File: config.mk
export PLATFORM = asap7
export DESIGN_NAME = ps2_key_event_ctrl_flat
export DESIGN_NICKNAME = d
export VERILOG_FILES = /design/src/rtl/ps2_key_event_ctrl_if.sv /design/src/rtl/ps2_key_event_ctrl.sv /design/src/flat_wrapper.sv
export SDC_FILE = /design/constraint.sdc
export NUM_CORES = 1
export LEC_CHECK = 0
export ABC_AREA = 1
export CORE_ASPECT_RATIO = 1.5
export CORE_MARGIN = 2.5
export CORE_UTILIZATION = 55
export CORNER = WC
export CTS_CLUSTER_SIZE = 25
export DETAILED_ROUTE_END_ITERATION = 10
export DONT_BUFFER_PORTS = 1
export PLACE_DENSITY = 0.74
export REMOVE_ABC_BUFFERS = 1
export SYNTH_ARGS = -nofsm -noshare
export SYNTH_HDL_FRONTEND = slang
export SYNTH_SLANG_ARGS = --single-unit
File: constraint.sdc
# times in ps, capacitances in fF
create_clock -name fpgaclk -period 740 [get_ports fpgaclk]
set_input_delay 111 -clock fpgaclk [delete_from_list [all_inputs] [get_ports fpgaclk]]
set_output_delay 111 -clock fpgaclk [all_outputs]
set_load 0.5 [all_outputs]
File: src/rtl/ps2_key_event_ctrl_if.sv
// Scancode-in / key-event-out bus of ps2_key_event_ctrl.
// The master side is the controller; the slave side is the receiver plus consumer.
interface ps2_key_event_ctrl_if;
    logic [7:0] byte_in;
    logic       byte_vld;
    logic [9:0] evt_data;
    logic       evt_rep;
    logic       evt_vld;
    logic       evt_rdy;

    modport master (
        input  byte_in, byte_vld, evt_rdy,
        output evt_data, evt_rep, evt_vld
    );

    modport slave (
        output byte_in, byte_vld, evt_rdy,
        input  evt_data, evt_rep, evt_vld
    );
endinterface

File: src/rtl/ps2_key_event_ctrl.sv
// PS/2 scancode sequencer: E0/F0 prefix decode, held-key tracking, event FIFO.
// Define KEY_REPEAT_EN to push typematic repeats with evt_rep=1; otherwise they are dropped.
module ps2_key_event_ctrl #(
    parameter int FIFO_DEPTH  = 4,
    parameter int TIMEOUT_CYC = 50000
) (
    input  logic                   fpgaclk,
    input  logic                   rst,
    ps2_key_event_ctrl_if.master   bus,
    output logic [7:0]             held_code,
    output logic                   held_ext,
    output logic                   ovf,
    input  logic                   ovf_clr
);

    localparam int AW = $clog2(FIFO_DEPTH);
    localparam int CW = $clog2(TIMEOUT_CYC);
`ifdef KEY_REPEAT_EN
    localparam int EW = 11;
`else
    localparam int EW = 10;
`endif

    typedef enum logic [1:0] {IDLE, EXT, BRK, EXT_BRK} state_t;

    state_t          state_q, state_d;
    logic [CW-1:0]   cnt_q, cnt_d;
    logic            evt_gen, gen_ext, gen_brk;
    logic [7:0]      gen_code;

    // NOTE: every signal driven here gets a default first, so no path leaves it unassigned (no latch).
    always_comb begin
        state_d  = state_q;
        cnt_d    = cnt_q;
        evt_gen  = 1'b0;
        gen_ext  = 1'b0;
        gen_brk  = 1'b0;
        gen_code = bus.byte_in;
        case (state_q)
            IDLE: begin
                cnt_d = '0;
                if (bus.byte_vld) begin
                    case (bus.byte_in)
                        8'hE0: state_d = EXT;
                        8'hF0: state_d = BRK;
                        8'hAA, 8'hFA, 8'hFE, 8'hEE, 8'h00, 8'hFF, 8'hE1: ;
                        default: evt_gen = 1'b1;
                    endcase
                end
            end
            EXT: begin
                if (bus.byte_vld) begin
                    cnt_d = '0;
                    if (bus.byte_in == 8'hF0) begin
                        state_d = EXT_BRK;
                    end else if (bus.byte_in != 8'hE0) begin
                        evt_gen = 1'b1;
                        gen_ext = 1'b1;
                        state_d = IDLE;
                    end
                end
            end
            BRK: begin
                if (bus.byte_vld) begin
                    evt_gen = 1'b1;
                    gen_brk = 1'b1;
                    state_d = IDLE;
                    cnt_d   = '0;
                end
            end
            default: begin
                if (bus.byte_vld) begin
                    evt_gen = 1'b1;
                    gen_ext = 1'b1;
                    gen_brk = 1'b1;
                    state_d = IDLE;
                    cnt_d   = '0;
                end
            end
        endcase
        // A waiting prefix that sees no byte ages; a byte arriving on the last cycle still wins.
        if (state_q != IDLE && !bus.byte_vld) begin
            if (cnt_q == CW'(TIMEOUT_CYC - 1)) begin
                state_d = IDLE;
                cnt_d   = '0;
            end else begin
                cnt_d = cnt_q + CW'(1);
            end
        end
    end

    logic is_rep, make_new, brk_match, push_req;
    logic [EW-1:0] push_entry;

    assign is_rep    = evt_gen && !gen_brk && (held_code != 8'h00) &&
                       ({gen_ext, gen_code} == {held_ext, held_code});
    assign make_new  = evt_gen && !gen_brk && !is_rep;
    assign brk_match = evt_gen && gen_brk && ({gen_ext, gen_code} == {held_ext, held_code});
`ifdef KEY_REPEAT_EN
    assign push_req   = evt_gen;
    assign push_entry = {is_rep, gen_ext, gen_brk, gen_code};
`else
    assign push_req   = evt_gen && !is_rep;
    assign push_entry = {gen_ext, gen_brk, gen_code};
`endif

    logic [EW-1:0] mem [FIFO_DEPTH];
    logic [AW:0]   wr_ptr, rd_ptr;
    logic          empty, full, pop, push_ok, ovf_set;
    logic [EW-1:0] head;

    assign empty   = (wr_ptr == rd_ptr);
    assign full    = (wr_ptr[AW] != rd_ptr[AW]) && (wr_ptr[AW-1:0] == rd_ptr[AW-1:0]);
    assign pop     = !empty && bus.evt_rdy;
    assign push_ok = push_req && (!full || pop);
    assign ovf_set = push_req && full && !pop;
    assign head    = mem[rd_ptr[AW-1:0]];

    assign bus.evt_vld  = !empty;
    assign bus.evt_data = empty ? 10'h000 : head[9:0];
`ifdef KEY_REPEAT_EN
    assign bus.evt_rep  = !empty && head[10];
`else
    assign bus.evt_rep  = 1'b0;
`endif

    // NOTE: state uses non-blocking assignments so every register samples pre-edge values.
    always_ff @(posedge fpgaclk or negedge rst) begin
        if (!rst) begin
            state_q   <= IDLE;
            cnt_q     <= '0;
            held_code <= 8'h00;
            held_ext  <= 1'b0;
            wr_ptr    <= '0;
            rd_ptr    <= '0;
            ovf       <= 1'b0;
        end else begin
            state_q <= state_d;
            cnt_q   <= cnt_d;
            if (make_new) begin
                held_code <= gen_code;
                held_ext  <= gen_ext;
            end else if (brk_match) begin
                held_code <= 8'h00;
                held_ext  <= 1'b0;
            end
            if (push_ok) wr_ptr <= wr_ptr + (AW+1)'(1);
            if (pop)     rd_ptr <= rd_ptr + (AW+1)'(1);
            if (ovf_set)      ovf <= 1'b1;
            else if (ovf_clr) ovf <= 1'b0;
        end
    end

    // NOTE: storage is not reset; the pointers define validity and the head is masked when empty.
    always_ff @(posedge fpgaclk) begin
        if (push_ok) mem[wr_ptr[AW-1:0]] <= push_entry;
    end

endmodule

File: src/flat_wrapper.sv
// flat-port wrapper written by rule: the top's interface ports become plain ports
module ps2_key_event_ctrl_flat 
#(
    parameter int FIFO_DEPTH  = 4,
    parameter int TIMEOUT_CYC = 50000
)
  (fpgaclk, rst, held_code, held_ext, ovf, ovf_clr, bus_byte_in, bus_byte_vld, bus_evt_rdy, bus_evt_data, bus_evt_rep, bus_evt_vld);
  ps2_key_event_ctrl_if bus_i ();
  input  logic fpgaclk;
  input  logic rst;
  output logic [7:0] held_code;
  output logic held_ext;
  output logic ovf;
  input  logic ovf_clr;
  input wire logic [$bits(bus_i.byte_in)-1:0] bus_byte_in;
  input wire logic [$bits(bus_i.byte_vld)-1:0] bus_byte_vld;
  input wire logic [$bits(bus_i.evt_rdy)-1:0] bus_evt_rdy;
  output wire logic [$bits(bus_i.evt_data)-1:0] bus_evt_data;
  output wire logic [$bits(bus_i.evt_rep)-1:0] bus_evt_rep;
  output wire logic [$bits(bus_i.evt_vld)-1:0] bus_evt_vld;
  assign bus_i.byte_in = bus_byte_in;
  assign bus_i.byte_vld = bus_byte_vld;
  assign bus_i.evt_rdy = bus_evt_rdy;
  assign bus_evt_data = bus_i.evt_data;
  assign bus_evt_rep = bus_i.evt_rep;
  assign bus_evt_vld = bus_i.evt_vld;
  ps2_key_event_ctrl #(.FIFO_DEPTH(FIFO_DEPTH), .TIMEOUT_CYC(TIMEOUT_CYC)) u_core (.fpgaclk(fpgaclk), .rst(rst), .bus(bus_i), .held_code(held_code), .held_ext(held_ext), .ovf(ovf), .ovf_clr(ovf_clr));
endmodule
# ---- Word level (Yosys, flattened, before mapping)
# Memories as Yosys holds them, arrays and structs flattened.
# Cells that the tools add are included.
# Widths: inputs -> output; s select.
dict set report totals {
  register_bits 34
  ram_bits 40
  input_bits 13
  word_cells 88
  n_memories 1
}
# name depth width read_ports rd_clocked_by_memory_dff write_ports line_no
set memory_table {}
lappend memory_table {u_core.mem 4 10 1 0 1 ps2_key_event_ctrl.sv:107} ;# logic [EW-1:0] mem [FIFO_DEPTH];
dict set report classes {
  addsub 3
  eq_ne 16
  n_mux 31
  n_reduce_logical 30
}
# cell n
set op_table {}
lappend op_table {{$eq 8x8->1 const B} 8}
lappend op_table {{$mux 16} 4}
lappend op_table {{$add 16x1->16 const B} 1}
lappend op_table {{$eq 16x16->1 const B} 1}
lappend op_table {{$mux 8} 2}
lappend op_table {{$mux 2} 7}
lappend op_table {{$logic_and 1x1->1} 13}
lappend op_table {{$mux 1} 13}
lappend op_table {{$mux 10} 1}
lappend op_table {{$eq 9x9->1} 1}
lappend op_table {{$reduce_or 9->1} 1}
lappend op_table {{$logic_not 8->1} 1}
lappend op_table {{$ne 8x8->1 const B} 1}
lappend op_table {{$pmux 2 s2} 2}
lappend op_table {{$reduce_bool 8->1} 1}
lappend op_table {{$add 3x1->3 const B} 2}
lappend op_table {{$logic_not 1->1} 6}
lappend op_table {{$reduce_bool 2->1} 3}
lappend op_table {{$pmux 1 s2} 2}
lappend op_table {{$reduce_or 2->1} 2}
lappend op_table {{$eq 3x3->1} 1}
lappend op_table {{$reduce_bool 3->1} 1}
lappend op_table {{$eq 2x1->1 const B} 1}
lappend op_table {{$eq 2x2->1} 1}
lappend op_table {{4 further kinds} 4}

# ---- Logic depth before layout (Yosys ltp)
# Gate-level depths: netlist (run 1).
dict set report logic_depth {
  depth_word 13
  depth_mapped 14
  depth_no_buf 12
}

# ---- Worst setup path after synthesis (run 1)
# OpenSTA, ideal clock, no wires.
dict set report synth_path {
  path_type {input to register}
  from {input bus_byte_in[6]}
  to {memory u_core.mem[3][8]}
  setup_time_ps 30.0
  arrival_time_ps 501.1
  required_ps 710.0
  setup_slack_ps 209.0
  path_stages 13
  path_buffers 2
  cell_sequence {BUFx6f NAND2x2 NOR2x2 INVx3 NOR2x2 OAI21x1 AOI21x1 OAI21x1 OAI21x1 NOR2x2 BUFx12f NAND3x1 NAND2x2}
}
dict set report synth_via {
  elab_chain_len 13
  elab_cells_between_ends 27
  classes_between {eq/ne (10); mux (9); reduce/logical (8)}
}
# element line_no
set synth_rtl {}
lappend synth_rtl {{start, declared} flat_wrapper.sv:15} ;# input wire logic [$bits(bus_i.byte_in)-1:0] bus_byte_in;
lappend synth_rtl {{$eq 8x8->1, or another cell as far along} ps2_key_event_ctrl.sv:43} ;# case (bus.byte_in)
lappend synth_rtl {{$reduce_or 9->1 (no source line) or $mux 1 (tied branches)} --}
lappend synth_rtl {{$mux 1, on equally long branches} {ps2_key_event_ctrl.sv:43, ps2_key_event_ctrl.sv:54}}
lappend synth_rtl {{$mux 1, on equally long branches} {ps2_key_event_ctrl.sv:42, ps2_key_event_ctrl.sv:52}}
lappend synth_rtl {{$pmux 1 s2} ps2_key_event_ctrl.sv:39} ;# case (state_q)
lappend synth_rtl {{$logic_and 1x1->1 (3 in a row)} ps2_key_event_ctrl.sv:95} ;# assign is_rep = evt_gen && !gen_brk && (held_code != 8'h00) &&
lappend synth_rtl {{$logic_not 1->1} ps2_key_event_ctrl.sv:103} ;# assign push_req = evt_gen && !is_rep;
lappend synth_rtl {{$logic_and 1x1->1 *} ps2_key_event_ctrl.sv:103}
lappend synth_rtl {{$logic_and 1x1->1 *} ps2_key_event_ctrl.sv:115} ;# assign push_ok = push_req && (!full || pop);
lappend synth_rtl {{$mux 1 *} ps2_key_event_ctrl.sv:156} ;# if (push_ok) mem[wr_ptr[AW-1:0]] <= push_entry;
lappend synth_rtl {{$mux 1 (not written as such) *} ps2_key_event_ctrl.sv:156}
lappend synth_rtl {{end, declared} ps2_key_event_ctrl.sv:107}
# Mark *: on every way between the ends. The rest lies on a longest branch, timed or not.

# ---- Worst setup path after layout (run 1)
dict set report layout_path {
  from {register u_core.rd_ptr[0]}
  to {output bus_evt_data[8]}
}
dict set report layout_via {
  elab_chain_len 2
  elab_cells_between_ends 3
  classes_between {eq/ne (1); mux (1); memory (1)}
}
# element line_no
set layout_rtl {}
lappend layout_rtl {{start, declared} ps2_key_event_ctrl.sv:108} ;# logic [AW:0] wr_ptr, rd_ptr;
lappend layout_rtl {{start signal, assigned} ps2_key_event_ctrl.sv:148} ;# if (pop) rd_ptr <= rd_ptr + (AW+1)'(1);
lappend layout_rtl {{$mem_v2 4x10 or $eq 3x3->1 (tied branches)} --}
lappend layout_rtl {{$mux 10 *} ps2_key_event_ctrl.sv:120} ;# assign bus.evt_data = empty ? 10'h000 : head[9:0];
lappend layout_rtl {{end, declared} flat_wrapper.sv:18} ;# output wire logic [$bits(bus_i.evt_data)-1:0] bus_evt_data;
# Marked as above.

==> impl_metrics.yaml, run 1 <==
floorplanning:
  initial_utilization: 0.568
  io_pins: 35
  core_um2: 129
  dieWidth_um: 14.4
  die_area_um2: 275
  fp.dieH_um: 19.1
  row_count: 51
setup_path:
  cpMaxStageDelayCell: "DFFASRHQNx1"
  worstSetupStartpointType: "flip-flop"
  rr_worst_depth: 10
  cp_slowest_stage_delay_ps: 159
  rrSetupSlack_ps: 164
  r2r_start: "u_core.state_q[1]"
  cp.arrival_ps: 497
  path_max_fanout: 13
  end_kind: "output port"
  r2r_end: "u_core.mem[1][1]"
  crit_type: "flip-flop to output port"
  cp_data_required_time_ps: 629
  cp_cell_sequence: "XOR2x2, NOR2x1, AND2x2, INVx1, OA21x2"
synthesis:
  ys_seq_elements: 74
  synthDistinctLibCells: 35
  ys_seq_area_frac: 0.336
  ys_warn_count: 1
  synth_area_leaders: "DFFASRHQNx1 18%, DFFHQNx1 16%, NAND3x1 11%"
  syn_area_um2: 73.1
  synthArstFlopShare: 0.459
  syn_inst: 541
  synth_top_area_cell: "DFFASRHQNx1"
  syn_avg_cell_area_um2: 0.135
  synth_top_cell_area_share: 0.176
  synthFlopType: "DFFHQNx1"
final_layout:
  drive_gt1_frac: 0.236
  design_area_um2: 76.1
  final_cell_mix: "93 x INVx1, 60 x OAI21x1, 51 x NAND3x1, 40 x DFFHQNx1, 39 x NAND2x2"
  final_common_cell: "INVx1"
  diodes: 0
  area_growth_pct: 4.13
  nets: 575
  final_util: 0.592
placement:
  gp_congestion: 0.561
  io_buffer_count: 0
  hpwlAfterDp_mm: 1.01
  place_area_um2: 74.2
timing:
  timing.final.crit_share: 0.821
  setup_tns_ps: 0
  setup_viol: 0
  grt_setup_unrepaired: "false"
  relSlewSlack: 0.258
  tightest_slew_ps: 238
  clock_skew_ps: 6.78
  hold_violations: 0
  clock.fmax_mhz: 1650
  holdWs_ps: 24.3
  final_max_slew_viol_count: 0
  fin_crit_ps: 608
cts:
  cts.hold.buffers_added: 2
  clkSinkCount: 74
  h-tree-depth: 3
  root_buffer: "BUFx4"
  worstSkewPairLatency_ps: 93
  cts_tree: "built"
  cts_buffers: 9
  clock_path_buffers: 2
  clk_pin_slew_worst_paths_ps: 38
  cts_setup_buffers: 0
  ctsResizeCount: 0
grt:
  grt_pass1_wl_mm: 2.13
  grt_max_degree: 35
  grt_util_all_layers: 0.0595
  grt_pass1_vias: 4320
  grt_overflow: 0
pwr:
  leakage_nw: 705
  power_mw: 0.439
  power_density_nw_per_um2: 5770
  max-vdd-ir-drop_uv: 1790
worst_hold_path:
  min_to: "u_core.ovf"
  hold_class: "primary input to flip-flop"
  hold_depth: 2
  min-delay-start: "ovf_clr"
drt:
  via_per_inst: 6.49
  post_drt_wl_per_cell_um: 1.96
  vias: 4342
  drt-total-wl_mm: 1.31
  dr.pass1.iters: 2
  drc: 0
  ant_nets: 0
  drt_iter0_drc: 80
run_status:
  outcome: "finished, final reports clean"
job:
  timing.max_cap.violations: 0
[critical path: cells and delay by family, from the launching register on]
family,cells,cell delay (ps)
flops,1,159
xor+xnor,1,77
buf+inv,1,61
compound gates,1,57
simple gates,2,47
[sequential cells by signal, summed over array words and instances (netlist names)]
name,count
u_core.held_ext,1
u_core.rd_ptr,3
u_core.ovf,1
u_core.cnt_q,16
u_core.wr_ptr,3
u_core.held_code,8
u_core.state_q,2
u_core.mem,40
[final cells by class]
type,instances,area [µm²]
clock buffer,11,1.27
clock inverter,5,0.452
fill,669,52.5
inverter,99,4.45
multi-input combinational,332,39.9
sequential,74,24.6
tap,102,2.97
tie,35,1.53
timing repair buffer,11,1.01
[Yosys cell counts (10+ instances only)]
cell         count
NAND3x1         51
AND3x1          13
OAI21x1         60
NOR2x1          27
AOI21x1         12
DFFHQNx1        40
BUFx6f          10
DFFASRHQNx1     34
BUFx2           15
AO22x1          10
INVx1           93
OA21x2          34
NAND2x2         39
NAND2x1         33
[how the worst max path moves through the flow]
stage          slack (ps)             endpoint              from
2_1_floorplan          58     u_core.wr_ptr[0]      bus_byte_vld
3_5_place_dp          150  u_core.held_code[6]      bus_byte_vld
6_report              132      bus_evt_data[8]  u_core.rd_ptr[0]
5_1_grt               103      bus_evt_data[7]  u_core.rd_ptr[0]
4_1_cts               123      bus_evt_data[5]  u_core.rd_ptr[0]
3_3_place_gp          160      u_core.held_ext      bus_byte_vld
[where the power goes]
part	total [mW]	leakage (nW)	internal [mW]	switching, mW
combinational	0.230	491	0.0944	0.135
sequential	0.147	185	0.130	0.0170
clock	0.0616	28.9	0.0272	0.0344
total	0.439	705	0.252	0.186
[cells by family (layout without fill, tap and decap cells)]
| kind of cell | Yosys count | after routing | synth area share |
|---|---|---|---|
| buffers and inverters | 133 | 126 | 0.117 |
| and+or+nand+nor | 191 | 191 | 0.319 |
| AOI/OAI and AO/OA | 127 | 127 | 0.196 |
| DFF | 74 | 74 | 0.336 |
| other | 2 | 35 | 0.00120 |
| xor gates and xnor gates | 14 | 14 | 0.0307 |
[per-layer routing]
layer | up-vias | routed length (µm) | GRT usage
M1 | 1728 | - | -
M2 | 2414 | 449 | 0.112
M3 | 163 | 745 | 0.140
M4 | 37 | 77 | 0.0157
M5 | 0 | 36 | 0.0166
M6 | 0 | 0 | 0
M7 | - | 0 | 0
[through the flow]
step | setup WS [ps] | cells
final | 132 | 669
after global routing | 103 | 669
after CTS | 123 | 669
after detailed placement | 150 | 651
after global placement | 160 | 651
after floorplan | 58.0 | 540
Power figures use the tool's default switching activity.
==> run 2: changes to the inputs <==
Clock period 740 ps to 630 ps, I/O delays scaled along.
==> impl_metrics.yaml, run 2 (synthesis results as in run 1) <==
timing:
  fin_crit_ps: 568
  timing.final.crit_share: 0.901
  setup_viol: 0
  relSlewSlack: 0.259
  setup_tns_ps: 0
  holdWs_ps: 7.47
  grt_setup_unrepaired: "false"
  clock.fmax_mhz: 1760
  final_max_slew_viol_count: 0
  clock_skew_ps: 6.96
  tightest_slew_ps: 237
  hold_violations: 0
final_layout:
  nets: 580
  final_cell_mix: "93 x INVx1, 60 x OAI21x1, 51 x NAND3x1, 40 x DFFHQNx1, 39 x NAND2x2"
  multi_input_area_um2: 39.9
  regArea_um2: 24.6
  diodes: 0
  largest_reg_flops: 40
  fin_cells: 674
  drive_gt1_frac: 0.243
  fill_cells: 682
  final_util: 0.596
  area_growth_pct: 4.97
  final_common_cell: "INVx1"
grt:
  grt_util_all_layers: 0.0570
  grt_pass1_vias: 4169
  grt_pass1_wl_mm: 2.05
  grt_overflow: 0
  grt_max_degree: 35
floorplanning:
  initial_utilization: 0.568
  io_pins: 35
  die_area_um2: 275
  fp.dieH_um: 19.1
  row_count: 51
  dieWidth_um: 14.4
  core_um2: 129
drt:
  routed.top_layer: "M5"
  m4_length_um: 96
  post_drt_wl_per_cell_um: 1.90
  vias: 4324
  wl_m3_um: 713
  drc: 0
  drt_iter0_drc: 83
  ant_nets: 0
  drt-total-wl_mm: 1.28
  via_per_inst: 6.42
  dr.pass1.iters: 3
  m2_length_um: 424
cts:
  cts_buffers: 9
  clk_pin_slew_worst_paths_ps: 36
  worstSkewPairLatency_ps: 92
  cts_setup_buffers: 0
  cts_tree: "built"
  clkSinkCount: 74
  root_buffer: "BUFx4"
  h-tree-depth: 3
  clock_path_buffers: 2
pwr:
  power_density_nw_per_um2: 6800
  power.switching_mw: 0.217
  pwr-share-seq: 0.327
  intPower_mw: 0.304
  leakage_nw: 716
  clockPowerShare: 0.144
  power_frac_comb: 0.529
  max-vdd-ir-drop_uv: 2320
  sw_frac_of_total: 0.416
setup_path:
  crit_type: "flip-flop to output port"
  worstSetupStartpointType: "flip-flop"
  path_max_fanout: 12
  cp_data_required_time_ps: 536
  end_kind: "output port"
  cp.arrival_ps: 473
worst_hold_path:
  hold_class: "primary input to flip-flop"
run_status:
  outcome: "finished, final reports clean"
placement:
  io_buffer_count: 0
  hpwlAfterDp_mm: 1.00
  gp_congestion: 0.552
  placed_cells: 656
job:
  timing.max_cap.violations: 0
==> run 2: repair_timing <==
| action | CTS | global route |
|---|---|---|
| hold endpoints to repair | 35 | 0 |
| hold buffers | 2 | 0 |
| resized for setup | 0 | 0 |
==> run 2: worst max-delay path, stage by stage (launching register included) <==
cell         delay (ps)
DFFASRHQNx1         125
XNOR2x2              71
INVx1                20
NOR2x1               17
AND2x2               30
INVx1                61
OA21x2               57
==> run 2: path summary, 6_finish.rpt <==
check,from,endpoint,slack (ps),cells past startpoint
hold reg to reg,u_core.ovf,u_core.ovf,84,1
max in group asynchronous,rst,u_core.held_code[2],531,1
min in group asynchronous,rst,u_core.rd_ptr[0],40,1
setup / recovery,u_core.wr_ptr[1],bus_evt_data[7],62,6
hold / removal,bus_byte_in[7],u_core.held_code[7],7,2
setup reg to reg,u_core.held_code[2],u_core.mem[2][8],72,11
==> run 2: metal layers <==
| metal | track usage | up-vias |
|---|---|---|
| M7 | 0 | - |
| M6 | 0 | 0 |
| M5 | 0.0170 | 0 |
| M4 | 0.0183 | 35 |
| M3 | 0.130 | 159 |
| M2 | 0.108 | 2392 |
| M1 | - | 1738 |
==> run 2: area by class of cell <==
type / instances / share of cell area
Clock buffer: 13 / 0.0201
Clock inverter: 3 / 0.00323
Inverter: 99 / 0.0580
Multi-Input combinational cell: 332 / 0.520
Sequential cell: 74 / 0.320
Tap cell: 102 / 0.0388
Tie cell: 35 / 0.0200
Timing Repair Buffer: 16 / 0.0201
==> run 2: power by group through the flow <==
stage,Combinational [mW],Sequential [mW],Clock [mW]
final,0.276,0.170,0.0751
after global routing,0.292,0.172,0.0791
after CTS,0.279,0.171,0.0760
after detailed placement,0.278,0.175,0
after global placement,0.274,0.174,0
after floorplan,0.234,0.177,0
==> run 2: metrics by stage <==
stage	cell area [µm²]	power [mW]	setup WS (ps)
6_report	76.7	0.521	62.2
5_1_grt	76.7	0.543	32.2
4_1_cts	76.7	0.526	52.8
3_5_place_dp	74.8	0.452	76.8
3_3_place_gp	74.8	0.448	83.1
2_1_floorplan	70.4	0.411	-35.5
==> run 3: changes to the inputs <==
Settings changed: PLACE_DENSITY 0.74 to 0.76.
==> impl_metrics.yaml, run 3 (synthesis results as in run 1) <==
final_layout:
  nets: 578
  final_common_cell: "INVx1"
  fin_cells: 672
  diodes: 0
  final_util: 0.593
  area_growth_pct: 4.33
  largest_reg_flops: 40
  design_area_um2: 76.2
  final_cell_mix: "93 x INVx1, 60 x OAI21x1, 51 x NAND3x1, 40 x DFFHQNx1, 39 x NAND2x2"
  drive_gt1_frac: 0.240
timing:
  final_max_slew_viol_count: 0
  fin_crit_ps: 571
  tightest_slew_ps: 230
  clock.fmax_mhz: 1750
  holdWs_ps: 7.23
  setup_ws_ps: 59.1
  relSlewSlack: 0.280
  setup_viol: 0
  timing.final.crit_share: 0.906
  setup_tns_ps: 0
  grt_setup_unrepaired: "false"
  clock_skew_ps: 6.61
  hold_violations: 0
setup_path:
  worstSetupStartpointType: "flip-flop"
  cp_slowest_stage_delay_ps: 125
  cp.arrival_ps: 476
  rrSetupSlack_ps: 65
  crit_type: "flip-flop to output port"
  path_max_fanout: 12
  cp_data_required_time_ps: 536
  cpMaxStageDelayCell: "DFFASRHQNx1"
  end_kind: "output port"
  rr_worst_depth: 10
  critPathLaunch: "u_core.wr_ptr[1]"
  r2r_start: "u_core.held_code[3]"
  cp_cell_sequence: "XNOR2x2, INVx1, NOR2x1, AND2x2, INVx1, OA21x2"
  r2r_end: "u_core.held_code[2]"
  path_common_cell: "INVx1"
drt:
  via_per_inst: 6.38
  wl_m3_um: 702
  m4_length_um: 101
  m2_length_um: 433
  ant_nets: 0
  drc: 0
  post_drt_wl_per_cell_um: 1.90
  vias: 4290
  drt-total-wl_mm: 1.28
  dr.pass1.iters: 2
  drt_iter0_drc: 72
cts:
  cts_buffers: 9
  clock_path_buffers: 2
  clkSinkCount: 74
  worstSkewPairLatency_ps: 93
  clk_pin_slew_worst_paths_ps: 38
  cts_setup_buffers: 0
  h-tree-depth: 3
  root_buffer: "BUFx4"
  cts_tree: "built"
grt:
  grt_pass1_wl_mm: 2.04
  grt_overflow: 0
  grt_pass1_vias: 4128
  grt_max_degree: 35
  grt_util_all_layers: 0.0574
placement:
  io_buffer_count: 0
  dpl_worst_slack_ps: 68.4
  hpwlAfterDp_um: 983
  placed_cells: 654
  gp_congestion: 0.547
  place_area_um2: 74.4
pwr:
  leakage_nw: 706
  power_density_nw_per_um2: 6760
  power_mw: 0.515
  max-vdd-ir-drop_uv: 2460
floorplanning:
  io_pins: 35
  die_area_um2: 275
  row_count: 51
  dieWidth_um: 14.4
  core_um2: 129
  initial_utilization: 0.568
  fp.dieH_um: 19.1
worst_hold_path:
  hold_class: "primary input to flip-flop"
  min_to: "u_core.mem[3][6]"
  hold_depth: 2
  min-delay-start: "bus_byte_in[6]"
job:
  timing.max_cap.violations: 0
run_status:
  outcome: "finished, final reports clean"
-- run 3: power breakdown --
group | switching, mW | internal (mW) | leakage (nW)
Clock | 0.0390 | 0.0338 | 28.5
Combinational | 0.160 | 0.111 | 493
Sequential | 0.0171 | 0.153 | 185
Total | 0.216 | 0.298 | 706
-- run 3: layer usage --
layer  GRT usage  up-vias  share of wire
M1             -     1734              -
M2         0.107     2370           0.34
M3         0.133      157           0.55
M4        0.0194       29          0.079
M5        0.0160        0          0.030
M6             0        0              0
M7             0        -              0
-- run 3: critical path: cells and delay by family (launching register included) --
family | cells | cell delay (ps)
AO/OA/AOI/OAI | 1 | 57
XOR/XNOR | 1 | 70
buffers and inverters | 2 | 82
flip-flops | 1 | 125
AND/OR/NAND/NOR | 2 | 46
-- run 3: timing repair --
action,CTS,global route
setup endpoints to repair,0,0
hold buffers,2,0
gates resized for setup,0,0
hold endpoints to repair,35,0
-- run 3: final cells by class --
type                    instances  area (µm²)
clock buffers                  13        1.44
clock inverters                 3       0.262
fillers                       684        52.4
inverters                      99        4.45
multi-input cells             332        39.9
flip-flops and latches         74        24.6
well taps                     102        2.97
tie cells                      35        1.53
repair buffers                 14        1.17
-- run 3: how the worst max path moves through the flow --
stage / cells after the start / slack (ps) / end
floorplan: 9 / -35 / u_core.wr_ptr[0]
detailed placement: 10 / 68 / u_core.held_code[7]
global route: 6 / 28 / bus_evt_data[3]
finish: 6 / 59 / bus_evt_data[4]
global placement: 12 / 80 / u_core.mem[0][1]
CTS: 6 / 49 / bus_evt_data[3]
